**config.mk**
```make
export PLATFORM = asap7
export DESIGN_NAME = systolic_feeder
export DESIGN_NICKNAME = d
export VERILOG_FILES = /design/src/rtl/matmul_pkg.sv /design/src/rtl/skew_delay_line.sv /design/src/rtl/systolic_feeder.sv
export SDC_FILE = /design/constraint.sdc
export NUM_CORES = 1
export LEC_CHECK = 0
export BUFFER_PORTS_ARGS = -buffer_cell BUFx2_ASAP7_75t_R
export CORE_MARGIN = 1
export CORE_UTILIZATION = 50
export CORNER = TC
export CTS_BUF_LIST = BUFx4_ASAP7_75t_R BUFx8_ASAP7_75t_R
export DETAILED_ROUTE_END_ITERATION = 7
export PLACE_DENSITY = 0.72
export SLEW_MARGIN = 20
export SYNTH_ARGS = -nofsm -noshare
export SYNTH_HDL_FRONTEND = slang
export SYNTH_HIERARCHICAL = 1
export SYNTH_MINIMUM_KEEP_SIZE = 0
export SYNTH_SLANG_ARGS = --single-unit
```
**constraint.sdc**
```tcl
# times in ps, capacitances in fF
create_clock -name clk -period 380 [get_ports clk]
set_input_delay 38 -clock clk [delete_from_list [all_inputs] [get_ports clk]]
set_output_delay 38 -clock clk [all_outputs]
set_load 0.5 [all_outputs]
```
**src/rtl/matmul_pkg.sv**
```systemverilog
// Shared types and constants for the output-stationary systolic matmul array.
// Holds the default array geometry, the feeder FSM state type, the
// sign-magnitude element layout and the flush-length helper.
package matmul_pkg;

    localparam int N_DEF  = 4;
    localparam int DW_DEF = 8;

    typedef enum logic [1:0] {
        IDLE   = 2'd0,
        STREAM = 2'd1,
        FLUSH  = 2'd2,
        DONE   = 2'd3
    } feeder_state_t;

    // Sign-magnitude element: bit DW-1 is the sign, the rest is the magnitude.
    // 0x80 (negative zero) is a legal encoding and means magnitude 0.
    typedef struct packed {
        logic              sign;
        logic [DW_DEF-2:0] mag;
    } sm_elem_t;

    // Zero-beats needed after the last real beat: N-1 to drain the skew,
    // N-1 to cross the array columns, and 1 for the final accumulate.
    function automatic int FLUSH_LEN(input int n);
        return 2 * (n - 1) + 1;
    endfunction

endpackage

```
**src/rtl/skew_delay_line.sv**
```systemverilog
// One lane of the input skew: a DEPTH-stage shift register that moves only
// on adv. Lane i is built with DEPTH = i+1, so an element entering at advance
// step s reaches the output after advance step s+i.
module skew_delay_line #(
    parameter int DEPTH = 1,
    parameter int DW    = 8
) (
    input  logic          clk,
    input  logic          rst,
    input  logic          adv,
    input  logic [DW-1:0] din,
    output logic [DW-1:0] dout
);

    logic [DW-1:0] stages [DEPTH];

    // Shift the whole line by one stage on every advance; hold otherwise.
    always_ff @(posedge clk or posedge rst) begin
        if (rst) begin
            for (int j = 0; j < DEPTH; j++) begin
                stages[j] <= '0;
            end
        end else if (adv) begin
            stages[0] <= din;
            for (int j = 1; j < DEPTH; j++) begin
                stages[j] <= stages[j-1];
            end
        end
    end

    assign dout = stages[DEPTH-1];

endmodule

```
**src/rtl/systolic_feeder.sv**
```systemverilog
// West-edge feeder for the systolic matmul array. Accepts one A column-slice
// per beat over a valid/ready stream, skews lane i by i advances, drives the
// global PE enable and then flushes zeros until every PE has accumulated.
// Optional build macro FEEDER_STALL_CNT_EN adds a saturating stall counter.
//
// Handshake: a beat transfers on a rising clk edge where in_valid and
// in_ready are both high; in_ready depends only on the FSM state, and
// in_data must be stable while in_valid is high.
module systolic_feeder
    import matmul_pkg::*;
#(
    parameter int N    = N_DEF,
    parameter int DW   = DW_DEF,
    parameter int KMAX = 16,
    parameter int CW   = $clog2(KMAX + 1)
) (
    input  logic            clk,
    input  logic            rst,
    input  logic            start,
    input  logic [CW-1:0]   k_len,
    input  logic            in_valid,
    output logic            in_ready,
    input  logic [N*DW-1:0] in_data,
    output logic [N*DW-1:0] out_data,
    output logic            pe_en,
    output logic            busy,
    output logic            done
`ifdef FEEDER_STALL_CNT_EN
    ,
    output logic [15:0]     stall_cnt
`endif
);

    localparam int F  = FLUSH_LEN(N);
    localparam int FW = $clog2(F + 1);

    // state is kept as a plain named signal so checkers can bind to it.
    feeder_state_t   state;
    feeder_state_t   state_next;
    logic [CW-1:0]   k_reg;
    logic [CW-1:0]   beat_cnt;
    logic [FW-1:0]   flush_cnt;
    logic [CW-1:0]   k_clamped;
    logic            adv;
    logic            accept;
    logic [N*DW-1:0] lane_in;

    // Oversized job lengths are clamped to the array's inner-dimension limit.
    always_comb begin
        k_clamped = (k_len > CW'(KMAX)) ? CW'(KMAX) : k_len;
    end

    // State register.
    always_ff @(posedge clk or posedge rst) begin
        if (rst) begin
            state <= IDLE;
        end else begin
            state <= state_next;
        end
    end

    // Next-state logic plus the state-decoded handshake and advance strobe.
    always_comb begin
        state_next = state;
        in_ready   = 1'b0;
        adv        = 1'b0;
        accept     = 1'b0;
        case (state)
            IDLE: begin
                if (start) begin
                    accept     = 1'b1;
                    state_next = (k_clamped == '0) ? DONE : STREAM;
                end
            end
            STREAM: begin
                in_ready = 1'b1;
                adv      = in_valid;
                if (in_valid && (beat_cnt == k_reg - 1'b1)) begin
                    state_next = FLUSH;
                end
            end
            FLUSH: begin
                adv = 1'b1;
                if (flush_cnt == FW'(F - 1)) begin
                    state_next = DONE;
                end
            end
            DONE: begin
                state_next = IDLE;
            end
            default: begin
                state_next = IDLE;
            end
        endcase
    end

    // Zeros are shifted in everywhere except while streaming real beats.
    always_comb begin
        lane_in = (state == STREAM) ? in_data : '0;
    end

    assign busy = (state != IDLE);
    assign done = (state == DONE);

    // Job length capture and beat/flush progress counters.
    always_ff @(posedge clk or posedge rst) begin
        if (rst) begin
            k_reg     <= '0;
            beat_cnt  <= '0;
            flush_cnt <= '0;
        end else if (accept) begin
            k_reg     <= k_clamped;
            beat_cnt  <= '0;
            flush_cnt <= '0;
        end else begin
            if (state == STREAM && adv) begin
                beat_cnt <= beat_cnt + 1'b1;
            end
            if (state == FLUSH) begin
                flush_cnt <= flush_cnt + 1'b1;
            end
        end
    end

    // PEs sample out_data exactly once per advance, in the following cycle.
    always_ff @(posedge clk or posedge rst) begin
        if (rst) begin
            pe_en <= 1'b0;
        end else begin
            pe_en <= adv;
        end
    end

`ifdef FEEDER_STALL_CNT_EN
    // Count STREAM cycles without a valid beat; cleared when a job is accepted.
    always_ff @(posedge clk or posedge rst) begin
        if (rst) begin
            stall_cnt <= '0;
        end else if (accept) begin
            stall_cnt <= '0;
        end else if (state == STREAM && !in_valid && stall_cnt != 16'hFFFF) begin
            stall_cnt <= stall_cnt + 16'd1;
        end
    end
`endif

    for (genvar i = 0; i < N; i++) begin : g_lane
        skew_delay_line #(
            .DEPTH (i + 1),
            .DW    (DW)
        ) u_line (
            .clk  (clk),
            .rst  (rst),
            .adv  (adv),
            .din  (lane_in[i*DW +: DW]),
            .dout (out_data[i*DW +: DW])
        );
    end

endmodule
```
Yosys cells after proc, flatten, opt, wreduce, memory -nomap -nowiden. Index checks and enable logic that the tools add are counted.

Register bits: 96. Output and inout port bits: 36. Logic and storage cells: 50.

Muxes and demuxes: 15. $add $sub $neg: 3. Reduce and logical (&&, ||, !) cells: 8. Equal/unequal tests: 8. Order comparisons: 1.

Operators by type and width (count): 2-to-1 mux 32 bit (1); 2-to-1 mux 5 bit (3); 2-to-1 mux 2 bit (4); one-hot mux 2 bit (4 select lines) (1); 2-to-1 mux 3 bit (2); inequality test 2 bit, second input constant (3); nonzero test 2 bit (3); adder 5 x 1 -> 5 bit, second input constant (1); equality test 5 bit (1); > comparator 5 bit, second input constant (1); logical NOT 5 bit (1); subtractor 5 x 1 -> 5 bit, second input constant (1); equality test 2 bit, second input constant (2); adder 3 x 1 -> 3 bit, second input constant (1); equality test 3 bit, second input constant (1); 2-to-1 mux 1 bit (3); AND reduction 3 bit (1); equality test 2 x 1 -> 1 bit, second input constant (1); logical AND 1 bit (2); logical NOT 2 bit (1); one-hot mux 1 bit (2 select lines) (1).

Logic depth before layout (Yosys ltp). Gate-level depths: netlist of run 1.

Depth after elaboration: 6. Depth in mapped cells: 9.

Cells and area by module. Netlist of run 1, hierarchy kept.

By module, submodules not included: skew_delay_line (g_lane[3].u_line) (instances 1, seq. area each 12.131 sq um, area each 20.135 sq um, cells each 122); systolic_feeder (instances 1, seq. area each 6.065 sq um, area each 17.846 sq um, cells each 145); skew_delay_line (g_lane[2].u_line) (instances 1, seq. area each 9.098 sq um, area each 15.892 sq um, cells each 96); skew_delay_line (g_lane[1].u_line) (instances 1, seq. area each 6.065 sq um, area each 10.643 sq um, cells each 70); skew_delay_line (g_lane[0].u_line) (instances 1, seq. area each 3.033 sq um, area each 5.686 sq um, cells each 44).

Worst setup path before layout of run 1. Ideal clock, no wire load.

Path kind: register to register. Start point: register state[0]. End point: register g_lane[1].u_line/stages[13] (netlist bit). Data required time: 361.2 ps. Buffers on the path: 3. Period minus slack after synthesis: 305.7 ps. Setup slack: 74.3 ps. Cell stages (with the launch flop): 10. Data arrival time: 287.0 ps. Path through: DFFASRHQNx1 BUFx6f INVx1 AND3x1 AO21x1 BUFx6f INVx8 BUFx6f NAND2x1 OA21x2.

Word-level cells in the longest chain between the ends: 2. Elaborated cells on any way between the ends: 4.

Ends and longest elaborated chain: start: declaration (RTL line systolic_feeder.sv:38) `feeder_state_t state;`; start signal: assignment (RTL line systolic_feeder.sv:58) `state <= state_next;`; equality test 2 bit or equality test 2 x 1 -> 1 bit (tied branches) (RTL line systolic_feeder.sv:68) `case (state)`; one-hot mux 1 bit (2 select lines) (*) (RTL line systolic_feeder.sv:68); named net adv (RTL line systolic_feeder.sv:44) `logic adv;`; end signal: indexed assignment (RTL line skew_delay_line.sv:26) `stages[j] <= stages[j-1];`; end: declaration (RTL line skew_delay_line.sv:15) `logic [DW-1:0] stages [DEPTH];`.

Mark *: on every way through the listed nets, which the timed path passes. The rest lies on a longest branch. A chain may end at the register's enable or synchronous reset.

Worst setup path after layout of run 1.
Start point: register state[1]. End point: register g_lane[3].u_line/stages[27] (netlist bit).

Word-level cells in the longest chain between the ends: 2. Elaborated cells on any way between the ends: 4.

Ends and longest elaborated chain (RTL line): equality test 2 bit or equality test 2 x 1 -> 1 bit (tied branches) (systolic_feeder.sv:68); one-hot mux 1 bit (2 select lines) (*) (systolic_feeder.sv:68); named net adv (systolic_feeder.sv:44); end signal: indexed assignment (skew_delay_line.sv:26); end: declaration (skew_delay_line.sv:15).

Marked as above.

==> flow_summary.yaml, run 1 <==
status:
  status: "finished, final reports clean"
power_and_ir_drop:
  clockPowerShare: 0.119
  power.density_mw_per_mm2: 16900
  power_switching_w: 0.000474
  pwr-share-comb: 0.435
  swShare: 0.347
  peakVddDrop_mv: 5.56
  power_leakage_nw: 52.7
  p_seq_frac: 0.445
  p_int_w: 0.000892
grt:
  grtUsageTotal: 0.0714
  grt_max_degree: 39
  grt_pass1_wl_um: 1790
  grt_pass1_vias: 4120
  gr-total-overflow: 0
die:
  io_pins: 77
  die_height_um: 13.8
  die_area_sq_um: 192
  core_sq_um: 137
  die_w_um: 13.8
  start_util: 0.514
  row_count: 43
clock_network:
  root_buffer: "BUFx4"
  cts.sinks: 96
  cts-htree-levels: 3
  clock_latency_ps: 67
  clockBufferDepth: 2
  cts_tree: "built"
  clkTransAtPathRegs_ps: 28
  cts_made_buffers: 9
critical_path:
  critPathMaxStageDelay_ps: 97
  r2r_slack_ps: 27
  setup.worst_path.end: "g_lane[3].u_line/stages[27]$_DFFE_PP0P_"
  crit_arrival_ps: 402
  crit_cells: 5
  critical_path.cell_chain: "AND3x1, AO21x2, INVx3, NAND2x1, OA21x2"
  crit_required_ps: 429
  cp-start-kind: "register"
  endpoint_kind: "register"
  critPathKind: "reg -> reg"
  r2r_cells: 5
  worst_path_max_delay_cell: "DFFASRHQNx1"
  reg2reg_to: "g_lane[3].u_line/stages[27]$_DFFE_PP0P_"
  critPathLaunch: "state[1]$_DFFE_PP0P_"
  path_delay_family: "flip-flops"
  path_max_fanout: 32
  r2r_start: "state[1]$_DFFE_PP0P_"
  critPathBufInv: 1
detailed_routing:
  drt_iter0_drc: 59
  wl_m4_um: 86
  num_vias: 4256
  postRouteWirelength_um: 1060
  drtAntennaViolNets: 0
  dr.pass1.iters: 3
  drcViolationCount: 0
  viasPerCell: 5.98
  m3_length_um: 514
  wl_per_cell_um: 1.49
  wl_m2_um: 410
sta:
  tns_ps: 0
  tightest_slew_ps: 197
  finalSetupViolations: 0
  clock_skew_ps: 4.72
  fin_crit_ps: 353
  slew_headroom: 0.384
  rsz0062_at_grt: "no"
  period_share: 0.928
  final-hold-violation-count: 0
  fmax_ghz: 2.84
  maxSlewViolCount: 0
job:
  maxCapViolations: 0
min_path:
  min_path_type: "in -> reg"
  hold_start: "in_data[29]"
layout:
  top_register: "g_lane.u_line/stages"
  diodes: 0
  nets: 662
  drive_above_1_share: 0.343
  seqCellArea_sq_um: 36.4
  area_growth_pct: 14.8
  fin_cells: 712
  multiInputGateArea_sq_um: 25.6
  n_fill_cell: 769
  largest_register_ffs: 48
synth:
  synthDistinctLibCells: 33
  yosys.area.top_type_share: 0.518
  synth-seq-area-share: 0.518
  ys.flop_type: "DFFASRHQNx1"
  synth_cells: 477
  synthTopCellsByArea: "DFFASRHQNx1 52%, OA21x2 9.2%, NAND2x1 8.0%, AND3x1 5.2%, INVx1 3.9%"
  avgSynthCellArea_sq_um: 0.147
  yosys-top-cells-count: "96 x DFFASRHQNx1, 64 x NAND2x1, 63 x OA21x2"
  yosys_register_bits: 96
  syn_area_sq_um: 70.2
  yosys_warnings: 36
  synth_top_area_cell: "DFFASRHQNx1"
  yosysMostFrequentCell: "DFFASRHQNx1"
  synthArstFlopShare: 1.00
placed_design:
  numPortBuffers: 76
  gp_congestion: 0.541
  dp_cells: 688
  hpwl_um: 807
-- repair_timing --
action / 4_1_cts / 5_1_grt
hold buffers: 3 / 5
endpoints found under the hold margin: 18 / 5
gates resized for setup: 0 / 0
setup buffers: 0 / 0
-- cell families (layout without fill, tap and decap cells) --
family / count (synthesis) / in the layout / share of synthesized area
flip-flops: 96 / 96 / 0.518
XOR/XNOR: 6 / 6 / 0.0139
AND/OR/NAND/NOR: 151 / 151 / 0.194
other: 5 / 96 / 0.00312
AO/OA/AOI/OAI: 103 / 103 / 0.156
buffers and inverters: 116 / 174 / 0.114
-- layout make-up --
cell class              instances  share of cell area
clock buffers                  11              0.0157
clock inverters                 5             0.00452
inverters                      65              0.0382
multi-input cells             260               0.317
flip-flops and latches         96               0.452
well taps                      86              0.0311
tie cells                      96              0.0521
repair buffers                 93              0.0894
-- power groups by stage --
stage | Combinational (W) | Sequential, W | Clock [W]
2_1_floorplan | 0.000573 | 0.000606 | 0
3_3_place_gp | 0.000585 | 0.000618 | 0
3_5_place_dp | 0.000597 | 0.000620 | 0
4_1_cts | 0.000599 | 0.000610 | 0.000165
5_1_grt | 0.000629 | 0.000618 | 0.000174
6_report | 0.000595 | 0.000608 | 0.000163
-- per-stage QoR --
step | hold WS [ps] | power [W] | cell area, sq um | setup WS [ps] | utilization
3_3_place_gp | 55.3 | 0.00120 | 78.1 | 45.0 | 0.571
6_report | 5.86 | 0.00137 | 80.6 | 27.5 | 0.590
5_1_grt | 0.123 | 0.00142 | 80.6 | 14.2 | 0.590
4_1_cts | 0.323 | 0.00137 | 80.2 | 31.0 | 0.587
3_5_place_dp | 55.9 | 0.00122 | 78.4 | 34.5 | 0.574
2_1_floorplan | 33.6 | 0.00118 | 74.2 | 74.3 | -
-- per-layer routing --
metal,track usage,vias up,part of all wire
M7,0,-,0
M6,0,0,0
M1,-,1680,-
M5,0.0347,0,0.050
M2,0.151,2328,0.39
M4,0.0306,51,0.081
M3,0.138,197,0.48
-- cell usage in the layout (no fill, tap or decap), drive strengths merged --
cell	count
AO21	8
BUF	104
INV	70
TIEHI	96
AO221	2
OR4	4
OR5	2
AO32	1
XOR2	4
AND3	42
OAI21	4
AOI21	22
OR3	6
OAI22	1
NAND2	66
OA21	63
OA211	2
NOR2	1
DFFASRHQN	96
OR2	4
AND2	24
XNOR2	2
NAND3	2
-- how the worst min path moves through the flow --
stage / cells after the start / slack, ps / endpoint
global route: 3 / 0.1 / g_lane[1].u_line/stages[11]$_DFFE_PP0P_
floorplan: 1 / 34 / g_lane[0].u_line/dout[0]$_DFFE_PP0P_
detailed placement: 1 / 56 / g_lane[3].u_line/stages[19]$_DFFE_PP0P_
CTS: 3 / 0.3 / k_reg[0]$_DFFE_PP0P_
finish: 3 / 6 / g_lane[3].u_line/stages[29]$_DFFE_PP0P_
global placement: 1 / 55 / g_lane[3].u_line/stages[16]$_DFFE_PP0P_
-- worst min-delay path, stage by stage --
cell and delay [ps]:
BUFx2 15, AND3x1 15, OA21x2 22
No activity file was read; power rests on OpenSTA's default activity.
==> inputs of run 2 (changes only) <==
ABC_AREA = 1   (was default)
==> run 2 against run 1 <==
Effect of this change: global-route usage about the same; via count increased by 9.4%; worst setup slack improved by 33 ps; critical path depth increased by 2; core utilization decreased by 2.3 points; synthesized cell count increased by 19%; combinational power increased by 14%; sequential cell count unchanged.
==> flow_summary.yaml, run 2 <==
clock_network:
  cts_tree: "built"
  clockBufferDepth: 2
  cts-htree-levels: 3
  cts.sinks: 96
  clkTransAtPathRegs_ps: 27
  post_cts_resized: 0
  clock_latency_ps: 65
  root_buffer: "BUFx4"
  cts_made_buffers: 9
  postCtsSetupBuffers: 0
power_and_ir_drop:
  clockPowerShare: 0.133
  p_seq_frac: 0.311
  swShare: 0.493
  power.density_mw_per_mm2: 13200
  pwr-share-comb: 0.556
  power_leakage_nw: 63.1
  power_switching_w: 0.000599
  peakVddDrop_mv: 7.02
  p_int_w: 0.000616
critical_path:
  crit_required_ps: 428
  path_delay_family: "simple AND/OR/NAND/NOR gates"
  critPathMaxStageDelay_ps: 103
  critPathKind: "reg -> reg"
  cpMostUsedCell: "AND3x4"
  critPathBufInv: 2
  path_max_fanout: 34
  cp-start-kind: "register"
  critical_path.cell_chain: "INVx8, BUFx3, AND3x4, AND3x4, AND3x4, OAI21x1, NOR2x2"
  endpoint_kind: "register"
  worst_path_max_delay_cell: "DFFASRHQNx1"
  crit_arrival_ps: 367
die:
  start_util: 0.507
  io_pins: 77
  die_height_um: 14.8
  core_sq_um: 162
  row_count: 47
  die_w_um: 14.8
  die_area_sq_um: 220
detailed_routing:
  wl_per_cell_um: 1.48
  drcViolationCount: 0
  postRouteWirelength_um: 1210
  viasPerCell: 5.70
  drt_iter0_drc: 84
  m3_length_um: 642
  wl_m2_um: 427
  dr.pass1.iters: 4
  num_vias: 4656
  drtAntennaViolNets: 0
  wl_m4_um: 82
sta:
  rsz0062_at_grt: "no"
  final-hold-violation-count: 0
  fin_crit_ps: 319
  setup_ws_ps: 60.5
  hold_slack_ps: 3.13
  clock_skew_ps: 4.09
  tightest_slew_ps: 198
  slew_headroom: 0.381
  tns_ps: 0
  maxSlewViolCount: 0
  finalSetupViolations: 0
  period_share: 0.841
  fmax_ghz: 3.13
synth:
  yosys.area.top_type_share: 0.442
  syn_area_sq_um: 82.4
  yosys-top-cells-count: "106 x NAND2x1, 105 x INVx1, 96 x DFFASRHQNx1"
  synth_cells: 569
  yosys_register_bits: 96
  yosys_warnings: 36
  synth-seq-area-share: 0.442
  synthArstFlopShare: 1.00
  yosysMostFrequentCell: "NAND2x1"
  synth_top_area_cell: "DFFASRHQNx1"
  avgSynthCellArea_sq_um: 0.145
  synthTopCellsByArea: "DFFASRHQNx1 44%, NAND2x2 14%, NAND2x1 11%, OAI21x1 5.8%, INVx1 5.6%"
  ys.flop_type: "DFFASRHQNx1"
  synthDistinctLibCells: 31
layout:
  diodes: 0
  fin_cells: 817
  drive_above_1_share: 0.295
  seqCellArea_sq_um: 36.4
  multiInputGateArea_sq_um: 34.4
  final_common_cell: "NAND2x1"
  final_cell_mix: "106 x NAND2x1, 104 x INVx1, 96 x DFFASRHQNx1, 96 x TIEHIx1, 91 x BUFx2"
  largest_register_ffs: 48
  area_growth_pct: 11.8
  n_fill_cell: 873
  top_register: "g_lane.u_line/stages"
  nets: 760
  postLayoutCoreUtil: 0.567
grt:
  grt_pass1_vias: 4590
  grt_pass1_wl_um: 2090
  gr-usage-m4: 0.0222
  grtUsageTotal: 0.0715
  grt_util_m2: 0.143
  grt_max_degree: 59
  busiest_layer: "M3"
  gr-total-overflow: 0
  grt_util_m3: 0.151
placed_design:
  gp_congestion: 0.539
  numPortBuffers: 76
  hpwl_um: 910
  dp_cells: 787
  place_ws_ps: 64.5
job:
  maxCapViolations: 0
status:
  status: "finished, final reports clean"
min_path:
  min_path_type: "in -> reg"
-- run 2: cell type report --
| class | count | share of cell area |
|---|---|---|
| sequential | 96 | 0.395 |
| multi-input combinational | 309 | 0.373 |
| timing repair buffer | 98 | 0.0825 |
| inverter | 109 | 0.0565 |
| tie | 96 | 0.0456 |
| tap | 94 | 0.0298 |
| clock buffer | 12 | 0.0149 |
| clock inverter | 3 | 0.00222 |
-- run 2: metal layers --
metal  part of all wire  vias to the layer above
M1                    -                     1859
M6                    0                        0
M7                    0                        -
M5                0.048                        0
M3                 0.53                      170
M4                0.068                       55
M2                 0.35                     2572
-- run 2: path summary, 6_finish.rpt --
kind,from,endpoint,slack (ps),depth (start not counted)
max,state[0]$_DFFE_PP0P_,beat_cnt[4]$_DFFE_PP0P_,61,7
max in group asynchronous,rst,g_lane[2].u_line/dout[2]$_DFFE_PP0P_,293,3
max reg2reg,state[0]$_DFFE_PP0P_,beat_cnt[4]$_DFFE_PP0P_,61,7
min,in_data[27],g_lane[3].u_line/stages[27]$_DFFE_PP0P_,3,4
min reg2reg,g_lane[2].u_line/stages[19]$_DFFE_PP0P_,g_lane[2].u_line/stages[19]$_DFFE_PP0P_,56,1
min in group asynchronous,rst,g_lane[0].u_line/dout[4]$_DFFE_PP0P_,11,3
-- run 2: logic make-up (layout without fill, tap and decap cells) --
kind of cell	Yosys count	in the layout	share of synthesized area
simple gates	246	246	0.327
other cells	5	96	0.00265
compound gates	58	58	0.0807
xor+xnor	5	5	0.00991
buf+inv	159	222	0.138
flops	96	96	0.442
-- run 2: metrics by stage --
stage	total power [W]	cell area, sq um
after floorplan	0.00111	86.4
after global placement	0.00105	89.4
after detailed placement	0.00106	89.4
after CTS	0.00122	91.4
after global routing	0.00127	92.1
final	0.00122	92.1
-- run 2: timing repair --
action / CTS / global route
endpoints found under the setup margin: 0 / 0
hold buffers: 5 / 10
endpoints found under the hold margin: 12 / 10
-- run 2: power by group through the flow --
stage / clock, W / sequential [W] / combinational, W
4_1_cts: 0.000165 / 0.000378 / 0.000680
3_5_place_dp: 0 / 0.000385 / 0.000679
3_3_place_gp: 0 / 0.000384 / 0.000668
6_report: 0.000162 / 0.000378 / 0.000676
2_1_floorplan: 0 / 0.000371 / 0.000739
5_1_grt: 0.000174 / 0.000382 / 0.000715
-- run 2: worst reg2reg max path, stage delays in order (launching register included) --
cell and delay, ps:
DFFASRHQNx1 103, INVx8 16, BUFx3 53, AND3x4 46, AND3x4 28, AND3x4 29, OAI21x1 15, NOR2x2 12
==> inputs of run 3 (changes only) <==
clock period = 315 ps   (was 380 ps; I/O delays follow)
==> run 3 against run 2 <==
Effect of this change: global-route usage about the same; power increased by 21%; routed wire length about the same; critical path type is now reg -> out; combinational power increased by 21%.
==> flow_summary.yaml, run 3 (synthesis results as in run 2) <==
detailed_routing:
  dr.pass1.iters: 4
  num_vias: 4699
  postRouteWirelength_um: 1210
  viasPerCell: 5.54
  drtAntennaViolNets: 0
  drt_iter0_drc: 76
  wl_per_cell_um: 1.43
  drcViolationCount: 0
layout:
  final_cell_mix: "117 x BUFx2, 106 x NAND2x1, 105 x INVx1"
  drive_above_1_share: 0.322
  top_register: "g_lane.u_line/stages"
  largest_register_ffs: 48
  final_common_cell: "BUFx2"
  area_growth_pct: 14.3
  multiInputGateArea_sq_um: 34.4
  postLayoutCoreUtil: 0.580
  n_fill_cell: 881
  nets: 790
  diodes: 0
  seqCellArea_sq_um: 36.4
die:
  core_sq_um: 162
  die_height_um: 14.8
  row_count: 47
  io_pins: 77
  die_w_um: 14.8
  die_area_sq_um: 220
  start_util: 0.507
critical_path:
  path_max_fanout: 36
  crit_required_ps: 284
  crit_arrival_ps: 266
  critPathMaxStageDelay_ps: 70
  critPathKind: "reg -> out"
  critical_path.cell_chain: "BUFx3, AND2x2, INVx1, BUFx2"
  endpoint_kind: "output pin"
  cp-start-kind: "register"
  worst_path_max_delay_cell: "DFFASRHQNx1"
grt:
  gr-total-overflow: 0
  grt_pass1_vias: 4728
  grtUsageTotal: 0.0713
  grt_pass1_wl_um: 2090
  grt_max_degree: 59
clock_network:
  cts_made_buffers: 9
  clock_latency_ps: 66
  clkTransAtPathRegs_ps: 28
  cts_tree: "built"
  cts-htree-levels: 3
  root_buffer: "BUFx4"
  clockBufferDepth: 2
  cts.sinks: 96
  postCtsSetupBuffers: 0
placed_design:
  hpwl_um: 904
  gp_congestion: 0.527
  numPortBuffers: 76
power_and_ir_drop:
  power.density_mw_per_mm2: 15600
  total_power_w: 0.00147
  power_leakage_nw: 64.9
  peakVddDrop_mv: 6.97
sta:
  tightest_slew_ps: 200
  clock_skew_ps: 5.14
  fin_crit_ps: 297
  tns_ps: 0
  slew_headroom: 0.374
  fmax_ghz: 3.37
  hold_slack_ps: 1.54
  finalSetupViolations: 0
  maxSlewViolCount: 0
  period_share: 0.943
  final-hold-violation-count: 0
  rsz0062_at_grt: "no"
min_path:
  min_path_type: "in -> async"
status:
  status: "finished, final reports clean"
job:
  maxCapViolations: 0
run 3: changes by cell type in the layout (fill, tap and decap cells not counted):
cell | previous run | this run
BUFx3 | 2 | 9
BUFx8 | 2 | 1
INVx4 | 1 | 3
BUFx6f | 4 | 1
INVx2 | 3 | 2
INVx1 | 104 | 105
BUFx2 | 91 | 117
run 3: routing by layer:
layer,GRT usage,share of wire,vias to the layer above,routed length (um)
M7,0,0,-,0
M4,0.0226,0.069,55,84
M1,-,-,1921,-
M5,0.0303,0.043,0,52
M3,0.149,0.53,175,636
M6,0,0,0,0
M2,0.147,0.36,2548,436
run 3: through the flow:
stage	cell area (sq um)	worst slack, ps	cells
detailed placement	89.6	35.6	791
CTS	94.1	15.4	847
floorplan	86.4	24.4	660
global placement	89.6	39.2	791
finish	94.1	18.0	848
global route	94.1	5.83	848
run 3: worst max-delay path, delay by kind of cell (launching register included):
kind                   cells  cell delay [ps]
and+or+nand+nor            1               38
buffers and inverters      3               89
DFF                        1               70
run 3: path summary, 6_finish.rpt:
path | startpoint | endpoint | slack (ps) | cells past startpoint
min reg2reg | g_lane[2].u_line/stages[19]$_DFFE_PP0P_ | g_lane[2].u_line/stages[19]$_DFFE_PP0P_ | 56 | 1
max in group asynchronous | rst | g_lane[2].u_line/dout[6]$_DFFE_PP0P_ | 238 | 3
max reg2reg | state[1]$_DFFE_PP0P_ | g_lane[0].u_line/dout[6]$_DFFE_PP0P_ | 27 | 6
min in group clk | start | k_reg[4]$_DFFE_PP0P_ | 11 | 3
max | state[1]$_DFFE_PP0P_ | busy | 18 | 4
min | rst | g_lane[0].u_line/dout[0]$_DFFE_PP0P_ | 2 | 3
run 3: layout make-up:
type,instances,share of cell area
tap,94,0.0291
timing repair buffer,128,0.103
multi-input combinational,309,0.365
clock buffer,11,0.0127
clock inverter,5,0.00403
inverter,109,0.0551
tie,96,0.0446
sequential,96,0.387
run 3: report_power, final:
part	leakage [nW]	switching (W)	internal, W
Sequential	14.6	0.0000598	0.000392
Clock	1.84	0.000120	0.0000740
Combinational	48.5	0.000548	0.000274
Total	64.9	0.000728	0.000740
run 3: timing repair:
item / 4_1_cts / 5_1_grt
gates resized for setup: 0 / 0
hold endpoints to repair: 43 / 1
hold buffers: 40 / 1
